[config.mk]
export PLATFORM = ihp-sg13g2
export DESIGN_NAME = mul_seq_param_flat
export DESIGN_NICKNAME = d
export VERILOG_FILES = /design/src/rtl/mul_seq_param_if.sv /design/src/rtl/mul_seq_param.sv /design/src/flat_wrapper.sv
export SDC_FILE = /design/constraint.sdc
export NUM_CORES = 1
export LEC_CHECK = 0
export BUFFER_PORTS_ARGS = -buffer_cell sg13g2_buf_1
export CORE_UTILIZATION = 30
export DETAILED_ROUTE_END_ITERATION = 7
export PLACE_DENSITY = 0.49
export REMOVE_ABC_BUFFERS = 1
export SYNTH_ARGS = -nofsm -noshare
export SYNTH_HDL_FRONTEND = slang
export SYNTH_SLANG_ARGS = --single-unit
[constraint.sdc]
create_clock -name clk -period 5.65 [get_ports clk]
set_clock_uncertainty 0.15 [all_clocks]
set_input_delay 1.695 -clock clk [delete_from_list [all_inputs] [get_ports clk]]
set_output_delay 1.695 -clock clk [all_outputs]
set_load 0.01 [all_outputs]
[src/rtl/mul_seq_param_if.sv]
// Handshake and operand bundle for the sequential multiplier.
// The master drives the request side; the slave (the multiplier) drives status and result.
interface mul_seq_param_if #(
    parameter int unsigned WIDTH = 16
) ();
    logic                   start;
    logic [3:0]             dtype;
    logic                   abort;
    logic [WIDTH-1:0]       M;
    logic [WIDTH-1:0]       Q;
    logic                   busy;
    logic                   done;
    logic [2*WIDTH-1:0]     result;

    modport master (
        output start, dtype, abort, M, Q,
        input  busy, done, result
    );

    modport slave (
        input  start, dtype, abort, M, Q,
        output busy, done, result
    );
endinterface

[src/rtl/mul_seq_param.sv]
// Sequential WIDTH x WIDTH multiplier: unsigned shift-add or signed radix-2 Booth,
// one bit per cycle, with busy/done handshake, synchronous abort and a held result.
module mul_seq_param #(
    parameter int unsigned WIDTH   = 16,
    parameter logic [3:0]  DTYPE_U = 4'h2,
    parameter logic [3:0]  DTYPE_S = 4'h3
) (
    input  logic           clk,
    input  logic           n_rst,
    mul_seq_param_if.slave bus
);
    localparam int unsigned CntW = (WIDTH > 1) ? $clog2(WIDTH) : 1;

    localparam logic [1:0] StIdle = 2'd0;
    localparam logic [1:0] StRun  = 2'd1;
    localparam logic [1:0] StDone = 2'd2;

    logic [1:0]           state_q, state_d;
    logic [CntW-1:0]      cnt_q, cnt_d;
    logic [WIDTH:0]       a_q, a_d;
    logic [WIDTH-1:0]     q_q, q_d;
    logic                 q1_q, q1_d;
    logic [WIDTH-1:0]     m_q, m_d;
    logic                 sgn_q, sgn_d;
    logic [2*WIDTH-1:0]   result_q, result_d;

    logic [WIDTH:0]       m_ext;
    logic [WIDTH:0]       a_base;
    logic [WIDTH:0]       sum;
    logic [WIDTH:0]       a_step;
    logic [WIDTH-1:0]     q_step;
    logic [2*WIDTH-1:0]   product;
    logic                 accept;

    // One iteration. A carries an extra bit: the carry in unsigned mode, the sign in signed
    // mode, so that M = -2^(WIDTH-1) is handled exactly.
    always_comb begin
        m_ext  = sgn_q ? {m_q[WIDTH-1], m_q} : {1'b0, m_q};
        a_base = sgn_q ? a_q : {1'b0, a_q[WIDTH-1:0]};
        sum    = a_base;
        if (sgn_q) begin
            unique case ({q_q[0], q1_q})
                2'b10:   sum = a_base - m_ext;
                2'b01:   sum = a_base + m_ext;
                default: sum = a_base;
            endcase
        end else if (q_q[0]) begin
            sum = a_base + m_ext;
        end
        a_step  = {sgn_q & sum[WIDTH], sum[WIDTH:1]};
        q_step  = {sum[0], q_q[WIDTH-1:1]};
        product = {a_q[WIDTH-1:0], q_q};
    end

    assign accept = bus.start && ((bus.dtype == DTYPE_U) || (bus.dtype == DTYPE_S));

    always_comb begin
        state_d  = state_q;
        cnt_d    = cnt_q;
        a_d      = a_q;
        q_d      = q_q;
        q1_d     = q1_q;
        m_d      = m_q;
        sgn_d    = sgn_q;
        result_d = result_q;
        case (state_q)
            StIdle: begin
                if (accept) begin
                    state_d = StRun;
                    m_d     = bus.M;
                    q_d     = bus.Q;
                    sgn_d   = (bus.dtype == DTYPE_S);
                    a_d     = '0;
                    q1_d    = 1'b0;
                    cnt_d   = CntW'(WIDTH - 1);
                end
            end
            StRun: begin
                if (bus.abort) begin
                    state_d = StIdle;
                end else begin
                    a_d  = a_step;
                    q_d  = q_step;
                    q1_d = q_q[0];
                    if (cnt_q == '0) begin
                        state_d = StDone;
                    end else begin
                        cnt_d = cnt_q - 1'b1;
                    end
                end
            end
            StDone: begin
                state_d = StIdle;
                if (!bus.abort) begin
                    result_d = product;
                end
            end
            default: state_d = StIdle;
        endcase
    end

    always_ff @(posedge clk or negedge n_rst) begin
        if (!n_rst) begin
            state_q  <= StIdle;
            cnt_q    <= '0;
            a_q      <= '0;
            q_q      <= '0;
            q1_q     <= 1'b0;
            m_q      <= '0;
            sgn_q    <= 1'b0;
            result_q <= '0;
        end else begin
            state_q  <= state_d;
            cnt_q    <= cnt_d;
            a_q      <= a_d;
            q_q      <= q_d;
            q1_q     <= q1_d;
            m_q      <= m_d;
            sgn_q    <= sgn_d;
            result_q <= result_d;
        end
    end

    // The product is presented while done is high and captured into result_q on that edge,
    // so an abort in the DONE cycle suppresses both done and the update.
    assign bus.busy   = (state_q == StRun) || (state_q == StDone);
    assign bus.done   = (state_q == StDone) && !bus.abort;
    assign bus.result = bus.done ? product : result_q;
endmodule

[src/flat_wrapper.sv]
// flat-port wrapper written by rule: the top's interface ports become plain ports
module mul_seq_param_flat 
#(
    parameter int unsigned WIDTH   = 16,
    parameter logic [3:0]  DTYPE_U = 4'h2,
    parameter logic [3:0]  DTYPE_S = 4'h3
)
  (clk, n_rst, bus_start, bus_dtype, bus_abort, bus_M, bus_Q, bus_busy, bus_done, bus_result);
  mul_seq_param_if #(.WIDTH(WIDTH)) bus_i ();
  input  logic clk;
  input  logic n_rst;
  input wire logic [$bits(bus_i.start)-1:0] bus_start;
  input wire logic [$bits(bus_i.dtype)-1:0] bus_dtype;
  input wire logic [$bits(bus_i.abort)-1:0] bus_abort;
  input wire logic [$bits(bus_i.M)-1:0] bus_M;
  input wire logic [$bits(bus_i.Q)-1:0] bus_Q;
  output wire logic [$bits(bus_i.busy)-1:0] bus_busy;
  output wire logic [$bits(bus_i.done)-1:0] bus_done;
  output wire logic [$bits(bus_i.result)-1:0] bus_result;
  assign bus_i.start = bus_start;
  assign bus_i.dtype = bus_dtype;
  assign bus_i.abort = bus_abort;
  assign bus_i.M = bus_M;
  assign bus_i.Q = bus_Q;
  assign bus_busy = bus_i.busy;
  assign bus_done = bus_i.done;
  assign bus_result = bus_i.result;
  mul_seq_param #(.WIDTH(WIDTH), .DTYPE_U(DTYPE_U), .DTYPE_S(DTYPE_S)) u_core (.clk(clk), .n_rst(n_rst), .bus(bus_i));
endmodule
== Yosys cells after proc, flatten, opt, wreduce, memory -nomap -nowiden ==
Index checks and enable logic that the tools add are counted.

* $add $sub $neg: 3
* Multiply operators: 0
* Div/mod/pow operators: 0
* $lt $le $gt $ge: 0
* Eq/ne operators: 10
* Shift-type cells: 0
* Muxes and demuxes: 23
* Bitwise operators: 2
* Reductions and logical operators: 13

{| class="wikitable"
|+ Operators by type and width
! kind !! number
|-
| two-way mux 17 bit || 6
|-
| one-hot mux 17 bit (2 select lines) || 2
|-
| two-way mux 16 bit || 2
|-
| two-way mux 32 bit || 1
|-
| one-hot mux 16 bit (2 select lines) || 1
|-
| adder 17 bit || 1
|-
| subtractor 17 bit || 1
|-
| two-way mux 4 bit || 3
|-
| equality test 4 x 2 -> 1 bit, second input constant || 2
|-
| one-hot mux 4 bit (2 select lines) || 1
|-
| two-way mux 2 bit || 3
|-
| AND reduction 2 bit || 3
|-
| equality test 2 x 1 -> 1 bit, second input constant || 2
|-
| equality test 2 bit, second input constant || 2
|-
| logical NOT 4 bit || 1
|-
| != test 2 bit, second input constant || 2
|-
| one-hot mux 2 bit (2 select lines) || 1
|-
| AND reduction 4 bit || 1
|-
| subtractor 4 x 1 -> 4 bit, second input constant || 1
|-
| != test 3 x 2 -> 1 bit, second input constant || 1
|-
| AND reduction 3 bit || 1
|-
| logical AND 1 bit || 2
|-
| logical NOT 2 bit || 1
|-
| logical OR 1 bit || 2
|-
| 7 further kinds || 8
|}

* Bits in registers: 89
* Bits in latches: 0
* Memory bits (writable): 0
* ROM bits: 0
* Output and inout port bits: 34
* Logic and storage cells: 59
* Memories: 0

== Depth between registers and ports, before layout ==
Gate-level depths: netlist (run 1).

* Depth in word-level cells: 7
* Depth in mapped cells: 14
* Gate-level depth less buffers: 11

== Least setup slack after synthesis (run 1) ==
OpenSTA, ideal clock, no wires.

* Path kind: input port to output port
* From: input port bus_abort
* To: output port bus_result[22]
* Arrival: 2,338 ps
* Data required time: 3,805 ps
* Slack: 1,467 ps
* Stages on the path: 4
* Buffers on the path: 2
* Cells stage by stage: nor2_1 -> buf_1 -> buf_1 -> mux2_1

* Cells in the longest elaborated chain, start to end: 3

{| class="wikitable"
|+ Ends and longest elaborated chain
! item !! RTL line !! source
|-
| start: declaration || flat_wrapper.sv:14 || <nowiki>input wire logic [$bits(bus_i.abort)-1:0] bus_abort;</nowiki>
|-
| logical NOT 1 bit || - ||
|-
| logical AND 1 bit || mul_seq_param.sv:127 || <nowiki>assign bus.done = (state_q == StDone) && !bus.abort;</nowiki>
|-
| named net bus_done || flat_wrapper.sv:18 || <nowiki>output wire logic [$bits(bus_i.done)-1:0] bus_done;</nowiki>
|-
| two-way mux 32 bit || mul_seq_param.sv:128 || <nowiki>assign bus.result = bus.done ? product : result_q;</nowiki>
|-
| end: declaration || flat_wrapper.sv:19 || <nowiki>output wire logic [$bits(bus_i.result)-1:0] bus_result;</nowiki>
|}

The timed path passes the listed nets, and every way through them passes these cells.

== Final worst setup path (run 1) ==
* From: input port bus_abort
* To: output port bus_result[18]

* Cells in the longest elaborated chain, start to end: 3

{| class="wikitable"
|+ Ends and longest elaborated chain
! item !! RTL line
|-
| logical NOT 1 bit || -
|-
| logical AND 1 bit || mul_seq_param.sv:127
|-
| two-way mux 32 bit || mul_seq_param.sv:128
|}

Every way passes these cells.

==> impl_metrics.env, run 1 <==
export IMPL_cp_max_fo=8
export IMPL_yosysTopAreaCellShare_pct=42.70
export IMPL_nFillCells=2187
export IMPL_ios=74
export IMPL_powerDensity_nw_per_um2=221.2
export IMPL_worstPathRequired_ps=3810
export IMPL_postCtsSetupBuffers=0
export IMPL_max_freq_mhz=206.5
export IMPL_overflow=0
export IMPL_worstMarginPinSlew_ps=698.1
export IMPL_syn_cell_area_um2=10210
export IMPL_portBuffers=73
export IMPL_num_vias=4931
export IMPL_fp_dieArea_um2=48180
export IMPL_period_share_pct=85.70
export IMPL_finalCriticalPeriod_ps=4842
export IMPL_ctsHoldBuffers=0
export IMPL_area_growth_pct=11.19
export IMPL_p_leak_nw=1427
export IMPL_fin_nets=804
export IMPL_critPathCaptureType="output pin"
export IMPL_worstPathArrival_ps=3000
export IMPL_slew_limit_headroom_pct=72.16
export IMPL_violations="fanout limit"
export IMPL_taps=0
export IMPL_cts_buffer_depth=2
export IMPL_ir_worst_vdd_mv=2.862
export IMPL_grt_pass1_vias=5041
export IMPL_finalHoldViolCount=0
export IMPL_crit_start="bus_abort"
export IMPL_crit_slowest_cell="nor2_1"
export IMPL_htreeDepth=4
export IMPL_ctsRootBufferMaster="buf_8"
export IMPL_first_pass_iters=4
export IMPL_final_cell_mix="139 x buf_1, 89 x dfrbpq_1, 84 x o21ai_1, 72 x nand2_1, 53 x a21oi_1"
export IMPL_synth_flop_cell="dfrbpq_1"
export IMPL_cts_resized_gates=0
export IMPL_grt_setup_unrepaired="false"
export IMPL_grt_use_total_pct=6.059
export IMPL_antenna_found_initial=0
export IMPL_rows=48
export IMPL_cts_made_buffers=17
export IMPL_place_area_um2=10570
export IMPL_syn_inst=664
export IMPL_detailed_place_hpwl_um=16480
export IMPL_drv_cap=0
export IMPL_mostFrequentLayoutCell="buf_1"
export IMPL_die_y_um=219.5
export IMPL_r2r_start="u_core.a_q[5]"
export IMPL_cpPeakStageDelay_ps=540
export IMPL_antennaDiodeCount=0
export IMPL_drtAntennaViolNets=0
export IMPL_cpMostUsedCell="buf_1"
export IMPL_tns_ps=0
export IMPL_cts_tree="done"
export IMPL_grt_max_degree=17
export IMPL_coreArea_um2=33360
export IMPL_yosysTopAreaCell="dfrbpq_1"
export IMPL_drv_slew=0
export IMPL_ys_types=35
export IMPL_cts_sinks=89
export IMPL_hp_class="flop to flop"
export IMPL_post_place_ws_ps=686.7
export IMPL_finalSetupViolCount=0
export IMPL_grt_first_pass_wirelength_um=33720
export IMPL_synth_area_leaders="dfrbpq_1 43%, mux2_1 9.1%, o21ai_1 7.5%"
export IMPL_start_util_pct=30.61
export IMPL_wl_per_cell_um=27.55
export IMPL_routed_wl_um=21190
export IMPL_drive_gt1_share_pct=3.381
export IMPL_drcViolationCount=0
export IMPL_dr_first_iter_drc_count=234
export IMPL_die_w_um=219.5
export IMPL_min_from="u_core.q_q[9]"
export IMPL_yosys_warnings=1
export IMPL_fin_area_um2=11350
export IMPL_holdWs_ps=141.5
export IMPL_setup_ws_ps=807.9
export IMPL_path_cells="buf_1 > nor2_1 > buf_1 > mux2_1 > buf_1"
export IMPL_worstSetupStartpointType="input pin"
export IMPL_gp_congestion=0.4686
export IMPL_syn_area_per_cell_um2=15.38
export IMPL_via_per_inst=6.412
export IMPL_outcome="complete, but fails checks"
export IMPL_drv_fanout=1
export IMPL_clkTransAtPathRegs_ps=30
export IMPL_clk_insertion_delay_late_ps=300
export IMPL_synth_seq_cells=89
export IMPL_critical_path_class="input pin to output pin"
export IMPL_yosysSeqAreaShare_pct=42.70
## Yosys cell counts (2+ instances only)
master / number
nand2b_1: 20
xnor2_1: 6
nor3_1: 14
nor2b_2: 2
and2_1: 25
a21oi_1: 53
and3_1: 6
or2_1: 5
nor2b_1: 11
buf_4: 14
xor2_1: 6
nor4_2: 2
nand4_1: 5
nor2_1: 45
a21o_1: 14
a22oi_1: 20
inv_1: 24
nand3_1: 21
o21ai_1: 84
mux2_1: 51
buf_2: 7
dfrbpq_1: 89
buf_1: 32
a221oi_1: 15
nand3b_1: 4
buf_8: 5
nor4_1: 5
nand2_1: 72
## critical path, delay by kind of cell
| kind | cells | cell delay, ps |
|---|---|---|
| AND/OR/NAND/NOR | 1 | 540 |
| multiplexers | 1 | 230 |
| buffers and inverters | 3 | 520 |
## through the flow
step                std cells  total power (W)  util (%)
floorplan                 605         0.001661         -
global placement          745         0.001873     31.68
detailed placement        745         0.001884     31.68
CTS                       769         0.002528     34.04
global route              769         0.002666     34.04
finish                    769         0.002512     34.04
## flip-flops by register name, summed over array words and instances, names as in the netlist
name and cells:
u_core.a_q 17, u_core.m_q 16, u_core.sgn_q 1, u_core.q1_q 1, u_core.result_q 32, u_core.cnt_q 4
u_core.state_q 2, u_core.q_q 16
## layer usage
metal   track usage (%)  up-vias  wire length (um)
Metal4                0        0               486
Metal3            9.823       86              9471
Metal1                -     2586                 -
Metal5                0        -                 0
Metal2            14.92     2259             11230
## path summary, 6_finish.rpt
kind                                  endpoint  cells after the start  slack (ps)
max                             bus_result[18]                      5         810
min reg2reg                      u_core.q_q[9]                      2         140
min                              u_core.q_q[9]                      2         140
min in group asynchronous  u_core.result_q[26]                      1        1550
max in group asynchronous        u_core.q_q[6]                      5        2810
max reg2reg                     u_core.a_q[15]                     12        3280
## final cells by class
| class | instances | area [um^2] | share of cell area, % |
|---|---|---|---|
| inverter | 24 | 130.6 | 1.151 |
| clock inverter | 7 | 38.10 | 0.3356 |
| clock buffer | 17 | 749.3 | 6.600 |
| sequential | 89 | 4360 | 38.40 |
| timing repair buffer | 140 | 1018 | 8.965 |
| multi-input combinational | 492 | 5059 | 44.55 |
## cells by family after synthesis
group,synth area share [%]
XOR/XNOR,1.706
multiplexers,9.063
AND/OR/NAND/NOR,20.45
AO/OA/AOI/OAI,18.31
flip-flops,42.70
buffers and inverters,7.765
## where the power goes
part           total [W]  internal [W]  switching, W
logic           0.000733      0.000292      0.000441
registers        0.00115       0.00104      0.000105
clock network   0.000633      0.000428      0.000204
Power figures use the tool's default switching activity.
==> run 2, diff against run 1 <==
- CORE_ASPECT_RATIO: not set -> 1.2
- clock period: 5.65 -> 5.34 ns (I/O delays scaled with it)
==> impl_metrics.env, run 2 (synthesized netlist as in run 1, its figures left out) <==
export IMPL_cpMostUsedCell="buf_1"
export IMPL_antenna_found_initial=0
export IMPL_slew_limit_headroom_pct=81.81
export IMPL_ios=74
export IMPL_metal4_length_um=703
export IMPL_ctsHoldBuffers=0
export IMPL_drv_cap=0
export IMPL_pwr_share_seq_pct=45.3
export IMPL_area_growth_pct=11.34
export IMPL_metal3_length_um=9596
export IMPL_use_metal2_pct=15.14
export IMPL_worstMarginPinSlew_ps=456.1
export IMPL_setup_ws_ps=808.9
export IMPL_drtAntennaViolNets=0
export IMPL_worstSetupStartpointType="input pin"
export IMPL_grt_setup_unrepaired="false"
export IMPL_largest_reg_flops=32
export IMPL_cts_resized_gates=0
export IMPL_detailed_place_hpwl_um=16550
export IMPL_post_place_ws_ps=720.5
export IMPL_clk_insertion_delay_late_ps=320
export IMPL_critical_path_class="input pin to output pin"
export IMPL_gp_congestion=0.4793
export IMPL_dr_first_iter_drc_count=236
export IMPL_path_cells="buf_1 > nor2_1 > buf_2 > buf_1 > mux2_1 > buf_1"
export IMPL_portBuffers=73
export IMPL_place_area_um2=10580
export IMPL_top_regs="u_core.result_q: 32 flops, u_core.a_q: 17 flops"
export IMPL_power_frac_comb_pct=29.5
export IMPL_die_y_um=237.1
export IMPL_final_cell_mix="141 x buf_1, 89 x dfrbpq_1, 84 x o21ai_1, 72 x nand2_1, 53 x a21oi_1"
export IMPL_routed_wl_um=21080
export IMPL_via_per_inst=6.471
export IMPL_power_total_w=0.002667
export IMPL_wl_metal2_um=10780
export IMPL_mostFrequentLayoutCell="buf_1"
export IMPL_critPathCaptureType="output pin"
export IMPL_outcome="complete, but fails checks"
export IMPL_cts_buffer_depth=2
export IMPL_drive_gt1_share_pct=3.372
export IMPL_first_pass_iters=4
export IMPL_nFillCells=2226
export IMPL_p_leak_nw=1443
export IMPL_postCtsSetupBuffers=0
export IMPL_die_w_um=203.4
export IMPL_grt_busiest_layer="Metal2"
export IMPL_crit_slowest_cell="nor2_1"
export IMPL_fin_nets=806
export IMPL_crit_family="buffers and inverters"
export IMPL_multi_input_area_um2=5059
export IMPL_grt_use_total_pct=5.993
export IMPL_fin_area_um2=11370
export IMPL_rows=53
export IMPL_max_freq_mhz=220.7
export IMPL_grt_pass1_vias=5058
export IMPL_start_util_pct=30.34
export IMPL_period_share_pct=84.85
export IMPL_cp_max_fo=8
export IMPL_holdWs_ps=150.3
export IMPL_coreArea_um2=33660
export IMPL_antennaDiodeCount=0
export IMPL_worstPathRequired_ps=3590
export IMPL_net_switching_power_w=0.0008015
export IMPL_clkTransAtPathRegs_ps=30
export IMPL_cts_made_buffers=17
export IMPL_finalSetupViolCount=0
export IMPL_drv_fanout=1
export IMPL_grt_use_metal4_pct=0.1510
export IMPL_cp_num_buf_inv=4
export IMPL_grt_max_degree=17
export IMPL_ctsRootBufferMaster="buf_8"
export IMPL_grtUsagemetal3_pct=9.385
export IMPL_overflow=0
export IMPL_top_register="u_core.result_q"
export IMPL_powerDensity_nw_per_um2=234.6
export IMPL_cpPeakStageDelay_ps=300
export IMPL_cts_sinks=89
export IMPL_worstPathArrival_ps=2780
export IMPL_register_area_um2=4360
export IMPL_internal_power_w=0.001864
export IMPL_num_vias=4989
export IMPL_drcViolationCount=0
export IMPL_hp_class="flop to flop"
export IMPL_fp_dieArea_um2=48230
export IMPL_finalCriticalPeriod_ps=4531
export IMPL_finalHoldViolCount=0
export IMPL_tns_ps=0
export IMPL_clkPwrFrac_pct=25.2
export IMPL_cts_tree="done"
export IMPL_wl_per_cell_um=27.33
export IMPL_r2r_slack_ps=3000
export IMPL_swShare_pct=30.06
export IMPL_taps=0
export IMPL_ir_worst_vdd_mv=3.258
export IMPL_htreeDepth=4
export IMPL_grt_first_pass_wirelength_um=33260
export IMPL_violations="fanout limit"
export IMPL_drv_slew=0
[run 2: layout make-up]
type                            instances  share of cell area, %
Multi-Input combinational cell        492                  44.49
Sequential cell                        89                  38.35
Timing Repair Buffer                  142                  9.081
Clock buffer                           17                  6.591
Inverter                               24                  1.149
Clock inverter                          7                 0.3351
[run 2: path summary, 6_finish.rpt]
check | start | to | depth (start not counted)
min in group asynchronous | n_rst | u_core.q_q[2] | 2
max in group asynchronous | n_rst | u_core.m_q[13] | 6
worst min-delay path | u_core.q_q[13] | u_core.q_q[13] | 2
worst max register to register | u_core.m_q[1] | u_core.a_q[16] | 11
worst max-delay path | bus_abort | bus_result[12] | 6
worst min register to register | u_core.q_q[13] | u_core.q_q[13] | 2
[run 2: layer usage]
| metal | share of wire (%) | up-vias |
|---|---|---|
| Metal1 | - | 2589 |
| Metal2 | 51 | 2277 |
| Metal3 | 46 | 123 |
| Metal4 | 3.3 | 0 |
| Metal5 | 0 | - |
[run 2: through the flow]
step	instances	utilization (%)
after detailed placement	747	31.44
after floorplan	605	-
after CTS	771	33.78
after global placement	747	31.44
after global routing	771	33.78
final	771	33.78
[run 2: power groups by stage]
| stage | Clock (W) | Sequential [W] | Combinational, W |
|---|---|---|---|
| 2_1_floorplan | 0 | 0.00122 | 0.000539 |
| 3_3_place_gp | 0 | 0.00122 | 0.000761 |
| 3_5_place_dp | 0 | 0.00122 | 0.000777 |
| 4_1_cts | 0.000683 | 0.00121 | 0.000783 |
| 5_1_grt | 0.000718 | 0.00123 | 0.000886 |
| 6_report | 0.000672 | 0.00121 | 0.000786 |
[run 2: tightest hold or removal path, stage by stage (launching register included)]
cell	delay, ps
dfrbpq_1	180
nand2_1	40
o21ai_1	40
==> run 3, diff against run 2 <==
- clock period: 5.34 -> 4.7 ns (I/O delays scaled with it)
==> impl_metrics.env, run 3 (synthesized netlist as in run 1, its figures left out) <==
export IMPL_outcome="complete, but fails checks"
export IMPL_violations="fanout limit"
export IMPL_metal4_length_um=518
export IMPL_period_share_pct=85.40
export IMPL_top_register="u_core.result_q"
export IMPL_antennaDiodeCount=0
export IMPL_drv_slew=0
export IMPL_first_pass_iters=4
export IMPL_final_cell_mix="135 x buf_1, 89 x dfrbpq_1, 84 x o21ai_1, 72 x nand2_1, 53 x a21oi_1"
export IMPL_coreArea_um2=33660
export IMPL_critPathCaptureType="output pin"
export IMPL_worstSetupStartpointType="input pin"
export IMPL_worstMarginPinSlew_ps=455.8
export IMPL_htreeDepth=4
export IMPL_drv_cap=0
export IMPL_largest_reg_flops=32
export IMPL_grt_pass1_vias=4959
export IMPL_max_freq_mhz=249.1
export IMPL_metal3_length_um=9530
export IMPL_critical_path_class="input pin to output pin"
export IMPL_cts_sinks=89
export IMPL_wl_metal2_um=10620
export IMPL_r2r_start="u_core.a_q[4]"
export IMPL_ctsRootBufferMaster="buf_8"
export IMPL_top_regs="u_core.result_q: 32 flops, u_core.a_q: 17 flops"
export IMPL_grt_first_pass_wirelength_um=32260
export IMPL_drtAntennaViolNets=0
export IMPL_finalCriticalPeriod_ps=4014
export IMPL_start_util_pct=30.34
export IMPL_p_leak_nw=1445
export IMPL_cp_num_buf_inv=4
export IMPL_r2r_end="u_core.a_q[15]"
export IMPL_ir_worst_vdd_mv=2.158
export IMPL_drv_fanout=1
export IMPL_holdWs_ps=144.0
export IMPL_grt_max_degree=17
export IMPL_hp_class="flop to flop"
export IMPL_num_vias=4913
export IMPL_antenna_found_initial=0
export IMPL_cts_tree="done"
export IMPL_taps=0
export IMPL_ctsHoldBuffers=0
export IMPL_powerDensity_nw_per_um2=266.0
export IMPL_drive_gt1_share_pct=3.651
export IMPL_tns_ps=0
export IMPL_grt_use_total_pct=5.844
export IMPL_area_growth_pct=11.09
export IMPL_path_cells="buf_1 > nor2_1 > buf_2 > buf_1 > mux2_1 > buf_1"
export IMPL_min_path_cells=2
export IMPL_min_from="u_core.q_q[12]"
export IMPL_die_y_um=237.1
export IMPL_finalHoldViolCount=0
export IMPL_crit_slowest_cell="nor2_1"
export IMPL_portBuffers=73
export IMPL_clk_insertion_delay_late_ps=300
export IMPL_cts_buffer_depth=2
export IMPL_worstPathArrival_ps=2450
export IMPL_grt_setup_unrepaired="false"
export IMPL_clkTransAtPathRegs_ps=30
export IMPL_ios=74
export IMPL_detailed_place_hpwl_um=16250
export IMPL_drcViolationCount=0
export IMPL_cpMostUsedCell="buf_1"
export IMPL_rows=53
export IMPL_cp_max_fo=7
export IMPL_routed_wl_um=20670
export IMPL_fp_dieArea_um2=48230
export IMPL_fin_nets=802
export IMPL_worstPathRequired_ps=3140
export IMPL_finalSetupViolCount=0
export IMPL_worst_r2r_cell_count=12
export IMPL_die_w_um=203.4
export IMPL_wl_per_cell_um=26.95
export IMPL_r2r_slack_ps=2310
export IMPL_via_per_inst=6.405
export IMPL_mostFrequentLayoutCell="buf_1"
export IMPL_gp_congestion=0.4733
export IMPL_cpPeakStageDelay_ps=250
export IMPL_hold_end="u_core.q_q[12]"
export IMPL_cts_resized_gates=0
export IMPL_overflow=0
export IMPL_dr_first_iter_drc_count=269
export IMPL_cts_made_buffers=17
export IMPL_postCtsSetupBuffers=0
export IMPL_crit_family="buffers and inverters"
export IMPL_slew_limit_headroom_pct=81.82
==> run 3: routing by layer <==
layer	up-vias	global-route usage, %	part of all wire (%)
Metal1	2579	-	-
Metal2	2225	14.52	51
Metal3	109	9.435	46
Metal4	0	0.01887	2.5
Metal5	-	0	0
==> run 3: how the worst max path moves through the flow <==
stage | start | end | cells past startpoint | slack, ps
2_1_floorplan | bus_abort | bus_result[0] | 2 | 330
3_3_place_gp | bus_abort | bus_result[21] | 5 | 660
3_5_place_dp | bus_abort | bus_result[8] | 6 | 640
4_1_cts | bus_abort | bus_result[8] | 6 | 640
5_1_grt | bus_abort | bus_result[16] | 6 | 560
6_report | bus_abort | bus_result[16] | 6 | 690
==> run 3: final cells by class <==
cell class	count	area, um^2
Inverter	24	130.6
Multi-Input combinational cell	492	5059
Fill cell	2224	22310
Clock buffer	17	749.3
Sequential cell	89	4360
Timing Repair Buffer	138	1007
Clock inverter	7	38.10
==> run 3: stage by stage <==
step	setup WS, ps	area, um^2	util [%]	total power (W)	std cells
4_1_cts	638.5	11340	33.70	0.003037	767
3_5_place_dp	639.9	10560	31.36	0.002265	743
2_1_floorplan	333.7	9549	-	0.001997	605
6_report	686.1	11340	33.70	0.003017	767
3_3_place_gp	661.8	10560	31.36	0.002249	743
5_1_grt	556.8	11340	33.70	0.003199	767
==> run 3: power by group <==
| part | switching [W] | internal, W |
|---|---|---|
| sequential | 0.000120 | 0.00125 |
| combinational | 0.000535 | 0.000350 |
| clock | 0.000245 | 0.000514 |
==> run 3: worst min-delay path, cell delays in order (launching register included) <==
cell and delay (ps):
dfrbpq_1 180, nand2_1 40, o21ai_1 40
